--- config.mk ---
export PLATFORM = asap7
export DESIGN_NAME = uart_rx
export DESIGN_NICKNAME = d
export VERILOG_FILES = /design/src/rtl/uart_rx.sv
export SDC_FILE = /design/constraint.sdc
export NUM_CORES = 1
export LEC_CHECK = 0
export BUFFER_PORTS_ARGS = -buffer_cell BUFx3_ASAP7_75t_R
export CORE_ASPECT_RATIO = 0.75
export CORE_UTILIZATION = 61
export CORNER = BC
export CTS_CLUSTER_DIAMETER = 40
export DETAILED_ROUTE_END_ITERATION = 16
export PLACE_DENSITY = 0.79
export SYNTH_ARGS = -nofsm -noshare
export SYNTH_HDL_FRONTEND = slang
export SYNTH_SLANG_ARGS = --single-unit
export TNS_END_PERCENT = 50
--- constraint.sdc ---
# times in ps, capacitances in fF
create_clock -name clk -period 413 [get_ports clk]
set_input_delay 103.25 -clock clk [delete_from_list [all_inputs] [get_ports clk]]
set_output_delay 103.25 -clock clk [all_outputs]
set_load 1 [all_outputs]
--- src/rtl/uart_rx.sv ---
// UART receiver: 8N1-style framing with mid-bit sampling,
// single-entry valid/ready output, framing-error and overrun pulses.
module uart_rx #(
    parameter int DATA_WIDTH = 8,
    parameter int BAUD_RATE  = 115200,
    parameter int CLK_FREQ   = 100_000_000
) (
    input  logic                  clk,
    input  logic                  rst,
    input  logic                  uart_in,
    output logic [DATA_WIDTH-1:0] data,
    output logic                  valid,
    input  logic                  ready,
    output logic                  frame_err,
    output logic                  overrun
);

    localparam int PULSE_WIDTH      = CLK_FREQ / BAUD_RATE;
    localparam int HALF_PULSE_WIDTH = PULSE_WIDTH / 2;
    localparam int CW = $clog2(PULSE_WIDTH + 1);
    localparam int IW = (DATA_WIDTH > 1) ? $clog2(DATA_WIDTH) : 1;

    typedef enum logic [2:0] {
        IDLE,
        START,
        DATA,
        STOP,
        BREAK
    } state_t;

    state_t                state, state_n;
    logic [CW-1:0]         clk_cnt, cnt_n;
    logic [IW-1:0]         bit_idx, idx_n;
    logic [DATA_WIDTH-1:0] shift, shift_n;
    logic [DATA_WIDTH-1:0] data_n;
    logic                  valid_n, ferr_n, ovr_n;
    logic [1:0]            sync;
    logic                  rx_s;

    assign rx_s = sync[1];

    always_ff @(posedge clk or posedge rst) begin
        if (rst) begin
            sync      <= 2'b11;
            state     <= IDLE;
            clk_cnt   <= '0;
            bit_idx   <= '0;
            shift     <= '0;
            data      <= '0;
            valid     <= 1'b0;
            frame_err <= 1'b0;
            overrun   <= 1'b0;
        end else begin
            sync      <= {sync[0], uart_in};
            state     <= state_n;
            clk_cnt   <= cnt_n;
            bit_idx   <= idx_n;
            shift     <= shift_n;
            data      <= data_n;
            valid     <= valid_n;
            frame_err <= ferr_n;
            overrun   <= ovr_n;
        end
    end

    always_comb begin
        state_n = state;
        cnt_n   = clk_cnt;
        idx_n   = bit_idx;
        shift_n = shift;
        data_n  = data;
        valid_n = valid && !ready;
        ferr_n  = 1'b0;
        ovr_n   = 1'b0;
        case (state)
            IDLE: begin
                if (!rx_s) begin
                    state_n = START;
                    cnt_n   = CW'(HALF_PULSE_WIDTH - 1);
                end
            end
            START: begin
                if (clk_cnt != '0) begin
                    cnt_n = clk_cnt - CW'(1);
                end else if (rx_s) begin
                    state_n = IDLE;
                end else begin
                    state_n = DATA;
                    idx_n   = '0;
                    cnt_n   = CW'(PULSE_WIDTH - 1);
                end
            end
            DATA: begin
                if (clk_cnt != '0) begin
                    cnt_n = clk_cnt - CW'(1);
                end else begin
                    shift_n[bit_idx] = rx_s;
                    cnt_n = CW'(PULSE_WIDTH - 1);
                    if (bit_idx == IW'(DATA_WIDTH - 1))
                        state_n = STOP;
                    else
                        idx_n = bit_idx + IW'(1);
                end
            end
            STOP: begin
                if (clk_cnt != '0) begin
                    cnt_n = clk_cnt - CW'(1);
                end else if (rx_s) begin
                    // Back to IDLE at mid-stop so a back-to-back start is seen
                    state_n = IDLE;
                    if (!valid || ready) begin
                        data_n  = shift;
                        valid_n = 1'b1;
                    end else begin
                        ovr_n = 1'b1;
                    end
                end else begin
                    ferr_n  = 1'b1;
                    state_n = BREAK;
                end
            end
            BREAK: begin
                if (rx_s)
                    state_n = IDLE;
            end
            default: state_n = IDLE;
        endcase
    end

endmodule

### Word-level counts from Yosys, hierarchy flattened

Index checks and enable logic that the tools add are counted.

| word-level totals | value |
|---|---|
| bits in registers | 37 |
| word-level logic and storage cells | 77 |
| input bits | 4 |

| cells by class | value |
|---|---|
| equality and inequality tests | 15 |
| reduce and logical (&&, ||, !) cells | 14 |
| order comparisons | 2 |
| add/sub/neg operators | 2 |
| bitwise operators | 1 |
| muxes and demuxes | 34 |

Operators with widths:

| kind | number |
|---|---|
| 2-to-1 mux 10 bit | 5 |
| case mux 10 bit (4 select lines) | 1 |
| 2-to-1 mux 3 bit | 11 |
| != test 2 bit (second input constant) | 9 |
| case mux 3 bit (5 select lines) | 1 |
| 2-to-1 mux 1 bit | 12 |
| nonzero test 10 bit | 1 |
| subtractor 10 x 1 -> 10 bit (second input constant) | 1 |
| bitwise mux 8 bit | 1 |
| AND reduction 4 bit | 2 |
| equality test 3 x 2 -> 1 bit (second input constant) | 2 |
| equality test 3 bit (second input constant) | 2 |
| case mux 3 bit (2 select lines) | 1 |
| AND reduction 6 bit | 1 |
| AND reduction 5 bit | 1 |
| < comparator 3 x 4 -> 1 bit (second input constant) | 1 |
| nonzero test 4 bit | 1 |
| adder 3 x 1 -> 3 bit (second input constant) | 1 |
| demux 1 bit (select 3 bit) | 1 |
| equality test 3 x 1 -> 1 bit (second input constant) | 1 |
| greater-or-equal comparator 3 x 1 -> 1 bit (second input constant) | 1 |
| zero test 3 bit | 1 |
| != test 3 bit (second input constant) | 1 |
| logical AND 1 bit | 2 |
| 6 further kinds | 7 |

### Depth between registers and ports, before layout

Gate-level depths: netlist of run 1.

| depth | value |
|---|---|
| word-level depth | 6 |
| depth in mapped cells | 7 |

### Worst setup path before layout of run 1

Ideal clock, no wire load.

| timing path | value |
|---|---|
| path kind | register -> register |
| start | reg clk_cnt[1] |
| end | reg clk_cnt[7] |
| arrival | 193.7 ps |
| path slack | 203.4 ps |
| setup time | 15.8 ps |
| stages on the path, launching flop included | 6 |
| required time | 397.2 ps |
| period minus slack after synthesis | 209.6 ps |
| path through | DFFASRHQNx1 -> AND5x2 -> AO31x2 -> AOI211x1 -> OA211x2 -> AOI221x1 |

| between the ends | value |
|---|---|
| cells in the longest elaborated chain, start to end | 3 |
| elaborated cells between the ends (all ways) | 9 |
| those cells by class | add/sub (1); eq/ne (2); mux (4); reduce/logical (2) |

Ends and longest elaborated chain:

| item | RTL line | text |
|---|---|---|
| from (decl) | 32 | `logic [CW-1:0] clk_cnt, cnt_n;` |
| from (signal assigned) | 56 | `clk_cnt <= cnt_n;` |
| subtractor 10 x 1 -> 10 bit or nonzero test 10 bit (tied branches) | -- |  |
| 2-to-1 mux 10 bit (tied with other cells) | 106 | `if (clk_cnt != '0) begin` |
| case mux 10 bit (4 select lines) or AND reduction 4 bit (tied branches) | -- |  |

Parallel ways exist; a longest one is shown, timed or not. The select of a mux whose other input is x is not followed.
A chain may end at the register's enable or synchronous reset.

### Worst setup path after layout of run 1

| timing path | value |
|---|---|
| start | reg sync[1] |
| end | reg clk_cnt[7] |

| between the ends | value |
|---|---|
| cells in the longest elaborated chain, start to end | 2 |
| elaborated cells between the ends (all ways) | 3 |
| those cells by class | eq/ne (2); reduce/logical (1) |

Ends and longest elaborated chain:

| item | RTL line | text |
|---|---|---|
| from (decl) | 37 | `logic [1:0] sync;` |
| from (signal assigned) | 54 | `sync <= {sync[0], uart_in};` |
| != test 3 bit (no line) or != test 2 bit (tied branches) | -- |  |
| AND reduction 4 bit (no line) * | -- |  |

Mark *: on every way between the ends. The rest lies on a longest branch, timed or not.

==> results of run 1 <==
-- state kept, by name, indices dropped and copies added (netlist names) --
name,count
overrun,1
data,8
frame_err,1
valid,1
shift,8
bit_idx,3
sync,2
clk_cnt,10
state,3
-- cell type report --
cell class / instances / area share, %
clock buffer: 6 / 1.76
clock inverter: 1 / 0.215
inverter: 29 / 3.74
multi-input combinational: 134 / 40.5
sequential: 37 / 41.4
tap: 44 / 3.78
tie: 37 / 4.77
timing repair buffer: 15 / 3.87
-- cells in the final DEF (no fill, tap or decap), drive strengths merged, types with 12 or more instances in the layout --
cell / Yosys / routed
AND2: 15 / 15
DFFASRHQN: 37 / 37
AND4: 12 / 12
INV: 29 / 30
AOI21: 17 / 17
AO21: 18 / 18
NOR2: 19 / 19
TIEHI: 1 / 37
BUF: 10 / 21
-- metal layers --
metal	up-vias	GRT usage, %
M2	1070	19.9
M7	-	0
M6	0	0
M5	0	2.02
M4	12	2.95
M3	118	13.9
M1	774	-
-- path summary, 6_finish.rpt --
path                               from          to  slack (ps)  cells past startpoint
worst max-delay path            sync[1]  clk_cnt[7]         177                      5
worst min-delay path            sync[0]     sync[1]          32                      1
worst max register to register  sync[1]  clk_cnt[7]         177                      5
worst min register to register  sync[0]     sync[1]          32                      1
max in group asynchronous           rst    shift[0]         260                      3
min in group asynchronous           rst  clk_cnt[0]          87                      2
-- cells by family after synthesis --
logic type | synth area share, %
compound gates | 21.1
buf+inv | 7.16
flops | 46.9
other cells | 0.146
simple gates | 24.7
-- stage by stage --
step                instances  hold WS (ps)  area [um2]
floorplan                 247          30.8        31.5
CTS                       303          32.2        33.9
global placement          296          31.6        33.2
finish                    303          32.1        33.9
global route              303          33.2        33.9
detailed placement        296          32.0        33.2
-- power by group through the flow --
stage	registers [W]	logic (W)	clock network (W)
6_report	0.0000890	0.00000829	0.0000765
4_1_cts	0.0000890	0.00000810	0.0000781
3_3_place_gp	0.0000920	0.00000805	0
3_5_place_dp	0.0000920	0.00000810	0
5_1_grt	0.0000891	0.00000896	0.0000817
2_1_floorplan	0.0000914	0.00000720	0
==> metrics.csv, run 1 <==
stage,metric,value,unit
status,outcome,"complete, no violations",
timing,fin crit share,57.1,%
drt,final wirelength,486,um
synthesis,Post-synth top flop,DFFASRHQNx1,
power,internal power,0.000124,W
clock_network,clk slew on worst S/H paths,23,ps
drt,DR WL M4,58,um
clock_network,Max Root-Sink Buffers,2,
global_route,first-pass GRT wire length,817,um
power,Clock Power Share,44.0,%
worst_setup_path,Startpoint Class,flip-flop,
worst_setup_path,CP Data Arrival Time,260,ps
layout,Multi-input gate area,13.7,um2
power,static leakage,18.2,nW
power,logic gate share of total power,4.8,%
run,Max-cap violations,0,
floorplanning,num rows,22,
synthesis,Avg Inst Size Synth,0.142,um2
timing,Max Clk Rate,4240,MHz
clock_network,H-tree Lvls,2,
clock_network,Post CTS Setup Buffer Count,0,
timing,minimum clock period,236,ps
drt,DRT M2 WL,197,um
synthesis,register area share after synthesis,46.9,%
synthesis,Yosys top cell by area,DFFASRHQNx1,
layout,Sequential Area,14.0,um2
floorplanning,# IOs,15,
floorplanning,initial core utilization,62.6,%
global_route,All-Layer GR Usage,7.82,%
synthesis,"top cells by area, synth","DFFASRHQNx1 47%, AOI21x1 6.6%, NOR2x1 5.6%, AO21x1 5.3%, AND2x2 4.4%",
clock_network,TritonCTS clock tree,done,
synthesis,top-count cell post-synth,DFFASRHQNx1,
layout,fraction of layout cells with a size suffix above 1,20.8,%
clock_network,root buffer cell,BUFx2,
place,Place WS,181,ps
synthesis,synthesized flop and latch total,37,
timing,Slew Limit Fails,0,
synthesis,YS warnings,1,
timing,Slew HR,63.3,%
layout,Diodes inserted,0,
timing,final hold violation count,0,
place,hpwl dp,378,um
worst_setup_path,CP endpoint kind,flip-flop,
global_route,vias in the first global route,1795,
worst_setup_path,cell family with most CP delay,compound AO/OA/AOI/OAI gates,
clock_network,clk sink count,37,
synthesis,Synth top area share,46.9,%
worst_setup_path,CP max stage delay,79,ps
place,GP Congestion,0.517,
clock_network,CTS buffer count,5,
synthesis,cell area after synthesis,29.9,um2
global_route,largest net degree at the start of global routing,21,
timing,final setup vio count,0,
worst_setup_path,CP max stage cell,DFFASRHQNx1,
worst_setup_path,CP Data Required Time,437,ps
floorplanning,die height,8.07,um
timing,Final WS setup,177,ps
drt,vias per cell,6.51,
power,VDD IR-drop max,2.32,mV
power,Power Total,0.000174,W
min_path,Worst Hold Class,reg -> reg,
worst_setup_path,CP Cell Sequence,"AND2x2, AOI21x1, AOI211x1, OA211x2, AOI221x1",
drt,# DRC,0,
drt,Wirelength per Cell,1.60,um
layout,fin nets,263,
global_route,aggregate global routing overflow,0,
timing,setup TNS,0,ps
drt,vias,1974,
synthesis,Synth top cells by count,"37 x DFFASRHQNx1, 29 x INVx1, 19 x NOR2x1",
synthesis,ys async rst share,100,%
floorplanning,DIE WIDTH,10.1,um
floorplanning,die area,81.4,um2
timing,Worst Tran Pin Value,117,ps
timing,unrepaired setup endpoints after global routing,no,
power,sw power,0.0000503,W
worst_setup_path,CP max FO,13,
floorplanning,core area,47.8,um2
timing,Setup Skew,3.22,ps
drt,top sig layer,M5,
clock_network,# resized after CTS,0,
layout,Filler cells,268,
place,IO buf count,14,
worst_setup_path,WS Path Type,reg -> reg,
drt,1st-pass router iterations,2,
layout,fin util,70.9,%
drt,DRT iter0 DRCs,44,
power,Reg power frac,51.2,%
clock_network,hold buffer count at cts,0,
drt,Final ANT Viol Nets,0,
layout,area grow syn2layout,13.2,%
clock_network,clock latency on the worst-skew pair,38,ps
synthesis,post-synthesis instance total,211,
synthesis,"Distinct cells, synth",29,
power,PwrDens,5130,nW/um2
drt,DR WL M3,221,um
worst_setup_path,Worst Path Buf+Inv,0,
power,net switching fraction of the power,28.9,%
Note: power is estimated with default switching activity, not from simulation.
==> run 2: changes to the inputs <==
- ABC_AREA: not set -> 1
- clock period: 413 -> 230 ps (I/O delays scaled with it)
==> run 2 against run 1 <==
Synthesized cell count rose by 16%. Register-to-register slack worse by 170 ps. Hold slack lost 17 ps. Via count grew 8.5%. Critical path type unchanged. Highest routed layer unchanged. Sequential power grew 78%. First-iteration DRC count up 32%. Design area is 14% higher. Cell count grew 16%. Core utilization grew 2.3 points. Die area increased by 9.4%. Clock power grew 78%. Critical endpoint is now data[6].
==> metrics.csv, run 2 <==
stage,metric,value,unit,change
timing,Final WS setup,7.91,ps,-169 ps
layout,fin nets,309,,+17%
worst_setup_path,CP max stage delay,58,ps,-21 ps
timing,Slew Limit Fails,0,,unchanged
synthesis,post-synthesis instance total,245,,+16%
layout,Diodes inserted,0,,unchanged
timing,minimum clock period,222,ps,-13.8 ps
min_path,Worst Hold Class,in -> reg,,
worst_setup_path,CP endpoint kind,flip-flop,,
layout,most frequent cells in the layout,"43 x INVx1, 37 x NAND2x1, 37 x DFFASRHQNx1, 37 x TIEHIx1, 29 x OAI21x1",,
global_route,first-pass GRT wire length,840,um,+2.8%
worst_setup_path,CP Cell Sequence,"NAND2x1, NOR2x2, NAND2x2, NOR2x2, NAND2x1, OAI21x1, NAND2x1",,
timing,setup TNS,0,ps,unchanged
clock_network,# resized after CTS,0,,unchanged
layout,area grow syn2layout,15.6,%,
timing,unrepaired setup endpoints after global routing,no,,
clock_network,clock latency on the worst-skew pair,39,ps,about the same
worst_setup_path,CP Data Arrival Time,247,ps,-12 ps
synthesis,Synth top cells by count,"43 x INVx1, 37 x DFFASRHQNx1, 37 x NAND2x1",,
floorplanning,num rows,23,,+4.5%
worst_setup_path,cell family with most CP delay,simple AND/OR/NAND/NOR gates,,
synthesis,cell area after synthesis,33.6,um2,+12%
run,Max-cap violations,0,,unchanged
floorplanning,core area,53.0,um2,+11%
place,GP Congestion,0.531,,+2.6%
layout,Filler cells,301,,+12%
drt,vias,2142,,+8.5%
timing,fin crit share,96.6,%,+39 points
synthesis,ys async rst share,100,%,unchanged
layout,Sequential Area,14.0,um2,unchanged
synthesis,post-synthesis adder-cell area fraction,0,%,unchanged
layout,Multi-input gate area,16.9,um2,+23%
power,VDD IR-drop max,3.58,mV,+54%
worst_setup_path,Worst Path Buf+Inv,0,,unchanged
clock_network,clk slew on worst S/H paths,24,ps,+2 ps
clock_network,CTS buffer count,5,,unchanged
status,outcome,"complete, no violations",,
floorplanning,# IOs,15,,unchanged
timing,final hold violation count,0,,unchanged
worst_setup_path,CP max stage cell,DFFASRHQNx1,,
timing,Setup Skew,3.48,ps,+0.259 ps
clock_network,root buffer cell,BUFx2,,
clock_network,Post CTS Setup Buffer Count,0,,unchanged
synthesis,Compound-Gate Fraction of Synth Area,16.9,%,-4.2 points
synthesis,YS warnings,1,,unchanged
clock_network,Max Root-Sink Buffers,2,,unchanged
timing,Slew HR,67.3,%,+4.0 points
drt,# DRC,0,,unchanged
synthesis,"Distinct cells, synth",23,,-21%
place,IO buf count,14,,unchanged
place,Place WS,12.4,ps,-169 ps
drt,final wirelength,491,um,+1.0%
floorplanning,DIE WIDTH,10.6,um,+4.7%
floorplanning,die area,89.0,um2,+9.4%
synthesis,Synth top area share,41.8,%,-5.1 points
layout,biggest registers after layout,"clk_cnt: 10 flops, data: 8 flops, shift: 8 flops",,
drt,Final ANT Viol Nets,0,,unchanged
synthesis,register area share after synthesis,41.8,%,-5.1 points
floorplanning,initial core utilization,63.4,%,+0.74 points
place,hpwl dp,398,um,+5.4%
global_route,M3 usage,13.3,%,-0.68 points
layout,fraction of layout cells with a size suffix above 1,18.0,%,-2.9 points
synthesis,XOR/XNOR share of the synthesized area,2.39,%,+2.4 points
synthesis,"top cells by area, synth","DFFASRHQNx1 42%, OAI21x1 10%, NAND2x1 9.6%, INVx1 5.6%, NAND3x1 5.3%",,
global_route,M4 GRT Util,2.37,%,-0.58 points
synthesis,largest family of logic cells by synthesized area,simple AND/OR/NAND/NOR gates,,
worst_setup_path,cell mode on critical path,NAND2x1,,
drt,DRT iter0 DRCs,58,,+32%
floorplanning,die height,8.43,um,+4.5%
layout,"most common cell after layout, fill and taps aside",INVx1,,
global_route,M2 Usage GRT,19.0,%,-0.84 points
timing,final setup vio count,0,,unchanged
clock_network,TritonCTS clock tree,done,,
worst_setup_path,WS Path Type,reg -> reg,,
power,PwrDens,8350,nW/um2,+63%
synthesis,Yosys top cell by area,DFFASRHQNx1,,
synthesis,synthesized flop and latch total,37,,unchanged
drt,1st-pass router iterations,4,,+2
synthesis,simple-gate share of the synthesized area,31.0,%,+6.3 points
clock_network,clk sink count,37,,unchanged
worst_setup_path,CP Data Required Time,255,ps,-182 ps
layout,max reg flops,10,,unchanged
synthesis,Avg Inst Size Synth,0.137,um2,-3.4%
worst_setup_path,CP max FO,10,,-3
timing,Worst Tran Pin Value,105,ps,-12.7 ps
global_route,largest net degree at the start of global routing,24,,+14%
synthesis,Post-synth top flop,DFFASRHQNx1,,
global_route,Top Usage Layer GRT,M2,,
timing,Max Clk Rate,4500,MHz,+6.2%
global_route,All-Layer GR Usage,7.42,%,-0.40 points
global_route,aggregate global routing overflow,0,,unchanged
layout,Largest Register,clk_cnt,,
drt,vias per cell,6.09,,-6.6%
synthesis,top-count cell post-synth,INVx1,,
global_route,vias in the first global route,1919,,+6.9%
clock_network,hold buffer count at cts,0,,unchanged
clock_network,H-tree Lvls,2,,unchanged
drt,Wirelength per Cell,1.39,um,-13%
worst_setup_path,Startpoint Class,flip-flop,,
power,static leakage,19.7,nW,+8.5%
run 2: cell types whose count changed after synthesis, sizes merged, moves of 9 or more:
cell | before | now
AOI21 | 17 | 6
OAI21 | 0 | 29
AO21 | 18 | 8
NAND2 | 11 | 40
AND4 | 12 | 1
NAND3 | 2 | 11
INV | 29 | 43
run 2: path summary, 6_finish.rpt:
path                       cells past startpoint        from  slack, ps          to
max in group asynchronous                      3         rst        134     data[6]
setup reg to reg                               7  clk_cnt[5]          8     data[6]
min in group asynchronous                      2         rst         37  clk_cnt[6]
hold reg to reg                                1     sync[0]         32     sync[1]
hold / removal                                 1     uart_in         15     sync[0]
setup / recovery                               7  clk_cnt[5]          8     data[6]
run 2: where the power goes:
| group | internal, W | total [W] | switching [W] |
|---|---|---|---|
| logic | 0.00000971 | 0.0000297 | 0.0000199 |
| clock network | 0.0000567 | 0.000136 | 0.0000795 |
| registers | 0.000157 | 0.000158 | 0.00000107 |
| total | 0.000224 | 0.000324 | 0.000100 |
run 2: kinds of logic after synthesis:
logic type	after synthesis
XOR/XNOR	5
buffers and inverters	52
AND/OR/NAND/NOR	100
other	1
flip-flops	37
AO/OA/AOI/OAI	50
run 2: routing by layer:
metal / up-vias / routed length [um]
M1: 860 / -
M2: 1169 / 220
M3: 104 / 218
M4: 9 / 45
M5: 0 / 7
M6: 0 / 0
M7: - / 0
run 2: final cells by class:
cell class,count,area share [%]
sequential,37,36.1
timing repair buffer,26,6.16
tie,37,4.17
clock inverter,1,0.188
inverter,43,4.85
tap,46,3.46
clock buffer,7,1.58
multi-input combinational,155,43.5
run 2: worst reg2reg max path, delay by kind of cell, from the launching register on:
family / cells / stage delay (ps)
AO/OA/AOI/OAI: 1 / 15
AND/OR/NAND/NOR: 6 / 137
flip-flops: 1 / 58
run 2: through the flow:
step           power [W]  cells  util [%]  hold WS, ps  instance area, um2
6_report        0.000324    352      73.3         15.0                38.8
5_1_grt         0.000335    352      73.3         11.9                38.8
4_1_cts         0.000326    352      73.3         13.6                38.8
3_5_place_dp    0.000193    344      72.0         31.7                38.1
3_3_place_gp    0.000193    344      72.0         31.7                38.1
2_1_floorplan   0.000184    281         -         30.8                35.2
==> run 3: changes to the inputs <==
- clock period: 230 -> 270 ps (I/O delays scaled with it)
==> run 3 against run 2 <==
Sequential share of layout area rose by 0.45 points. Largest power group is now the clock network. Sequential power decreased by 15%. Hold slack gained 8.7 ps. Global-route usage increased by 0.19 points. Non-clock buffer count fell by 7. Sequential cell count did not move. Cell count fell by 2.0%. Setup slack better by 23 ps.
==> metrics.csv, run 3 (synthesis gave the netlist of run 2 again) <==
stage,metric,value,unit,change
layout,Sequential Area,14.0,um2,unchanged
clock_network,H-tree Lvls,2,,unchanged
worst_setup_path,WS Path Type,reg -> reg,,
timing,final hold violation count,0,,unchanged
layout,biggest registers after layout,"clk_cnt: 10 flops, data: 8 flops, shift: 8 flops",,
place,DP Area,37.5,um2,-1.8%
clock_network,CTS buffer count,5,,unchanged
layout,Multi-input gate area,16.9,um2,unchanged
min_path,worst hold start,uart_in,,
floorplanning,num rows,23,,unchanged
floorplanning,# IOs,15,,unchanged
clock_network,Max Root-Sink Buffers,2,,unchanged
worst_setup_path,CP endpoint kind,flip-flop,,
drt,vias,2117,,-1.2%
drt,Wirelength per Cell,1.43,um,+2.9%
floorplanning,DIE WIDTH,10.6,um,unchanged
worst_setup_path,CP Cell Sequence,"NAND2x1, NOR2x2, NAND3x1, NAND2x1, AND2x2, OAI21x1",,
floorplanning,die height,8.43,um,unchanged
timing,unrepaired setup endpoints after global routing,no,,
drt,Final ANT Viol Nets,0,,unchanged
run,Max-cap violations,0,,unchanged
timing,Max Clk Rate,4180,MHz,-7.1%
timing,fin crit share,88.5,%,-8.1 points
layout,fin nets,302,,-2.3%
drt,vias per cell,6.14,,+0.84%
worst_setup_path,Critical Path Source,clk_cnt[5],,
clock_network,hold buffer count at cts,0,,unchanged
layout,fraction of layout cells with a size suffix above 1,16.1,%,-1.9 points
timing,minimum clock period,239,ps,+16.9 ps
layout,Diodes inserted,0,,unchanged
place,Placed Cells,337,,-2.0%
worst_setup_path,CP max stage delay,58,ps,about the same
layout,area grow syn2layout,14.2,%,
floorplanning,die area,89.0,um2,unchanged
worst_setup_path,Worst Path Buf+Inv,0,,unchanged
power,static leakage,19.1,nW,-3.3%
timing,setup TNS,0,ps,unchanged
global_route,All-Layer GR Usage,7.61,%,+0.19 points
layout,design area,38.3,um2,-1.2%
layout,Non-Filler Instances,345,,-2.0%
power,PwrDens,7880,nW/um2,-5.6%
timing,Setup Skew,4.23,ps,+0.752 ps
global_route,aggregate global routing overflow,0,,unchanged
drt,1st-pass router iterations,3,,-1
global_route,largest net degree at the start of global routing,26,,+8.3%
drt,final wirelength,495,um,+0.81%
power,VDD IR-drop max,4.30,mV,+20%
clock_network,TritonCTS clock tree,done,,
clock_network,Post CTS Setup Buffer Count,0,,unchanged
layout,max reg flops,10,,unchanged
place,IO buf count,14,,unchanged
drt,DRT iter0 DRCs,28,,-52%
global_route,first-pass GRT wire length,866,um,+3.1%
timing,Slew Limit Fails,0,,unchanged
worst_setup_path,CP max stage cell,DFFASRHQNx1,,
worst_setup_path,CP max FO,8,,-2
clock_network,clk sink count,37,,unchanged
place,hpwl dp,390,um,-2.1%
layout,Largest Register,clk_cnt,,
timing,Worst Tran Pin Value,114,ps,+9.47 ps
worst_setup_path,Startpoint Class,flip-flop,,
layout,Filler cells,283,,-6.0%
drt,# DRC,0,,unchanged
worst_setup_path,cell mode on critical path,NAND2x1,,
timing,final setup vio count,0,,unchanged
place,GP Congestion,0.506,,-4.6%
layout,most frequent cells in the layout,"43 x INVx1, 37 x NAND2x1, 37 x DFFASRHQNx1, 37 x TIEHIx1, 29 x OAI21x1",,
clock_network,# resized after CTS,0,,unchanged
worst_setup_path,CP Data Arrival Time,265,ps,+17 ps
floorplanning,initial core utilization,63.4,%,unchanged
clock_network,root buffer cell,BUFx2,,
worst_setup_path,Crit Reg-Reg Startpoint,clk_cnt[5],,
timing,Slew HR,64.3,%,-3.0 points
clock_network,clock latency on the worst-skew pair,40,ps,about the same
layout,"most common cell after layout, fill and taps aside",INVx1,,
worst_setup_path,CP Data Required Time,296,ps,+41 ps
min_path,Worst Hold Class,in -> reg,,
global_route,vias in the first global route,1969,,+2.6%
worst_setup_path,cell family with most CP delay,simple AND/OR/NAND/NOR gates,,
floorplanning,core area,53.0,um2,unchanged
status,outcome,"complete, no violations",,
clock_network,clk slew on worst S/H paths,27,ps,+3 ps
run 3: changes by cell type in the layout (fill, tap and decap cells not counted), sizes merged:
cell  before  now
BUF       33   26
run 3: per-layer routing:
layer	wire (um)	vias up	global-route usage [%]	part of all wire (%)
M2	219	1146	19.4	44
M6	0	0	0	0
M4	51	10	2.56	10
M1	-	846	-	-
M3	216	115	13.5	44
M7	0	-	0	0
M5	7	0	2.03	1.4
run 3: final cells by class:
class | instances | share of cell area [%]
clock inverters | 1 | 0.266
clock buffers | 7 | 2.02
repair buffers | 19 | 4.49
inverters | 43 | 4.91
flip-flops and latches | 37 | 36.6
tie cells | 37 | 4.22
well taps | 46 | 3.50
multi-input cells | 155 | 44.0
run 3: worst paths after layout:
path                                    to  slack (ps)  cells past startpoint
worst min register to register     sync[1]          32                      1
worst max register to register    state[2]          31                      6
min in group asynchronous       bit_idx[2]          42                      2
worst max-delay path              state[2]          31                      6
worst min-delay path               sync[0]          24                      1
max in group asynchronous         shift[6]         159                      3
run 3: worst register-to-register path: cells and delay by family, from the launching register on:
family	cells	stage delay (ps)
AND/OR/NAND/NOR	5	156
flip-flops	1	58
AO/OA/AOI/OAI	1	10
run 3: power breakdown:
group / internal (W) / total [W] / switching, W
combinational: 0.00000758 / 0.0000239 / 0.0000163
clock: 0.0000700 / 0.000143 / 0.0000728
sequential: 0.000134 / 0.000135 / 0.00000146
total: 0.000212 / 0.000302 / 0.0000905
run 3: per-stage QoR:
stage | total power [W] | utilization [%] | hold slack [ps] | setup slack [ps]
2_1_floorplan | 0.000157 | - | 30.8 | 51.1
3_3_place_gp | 0.000163 | 70.7 | 31.3 | 39.7
3_5_place_dp | 0.000164 | 70.7 | 32.3 | 36.9
4_1_cts | 0.000304 | 72.3 | 23.3 | 32.7
5_1_grt | 0.000311 | 72.3 | 21.1 | 24.1
6_report | 0.000302 | 72.3 | 23.7 | 31.0
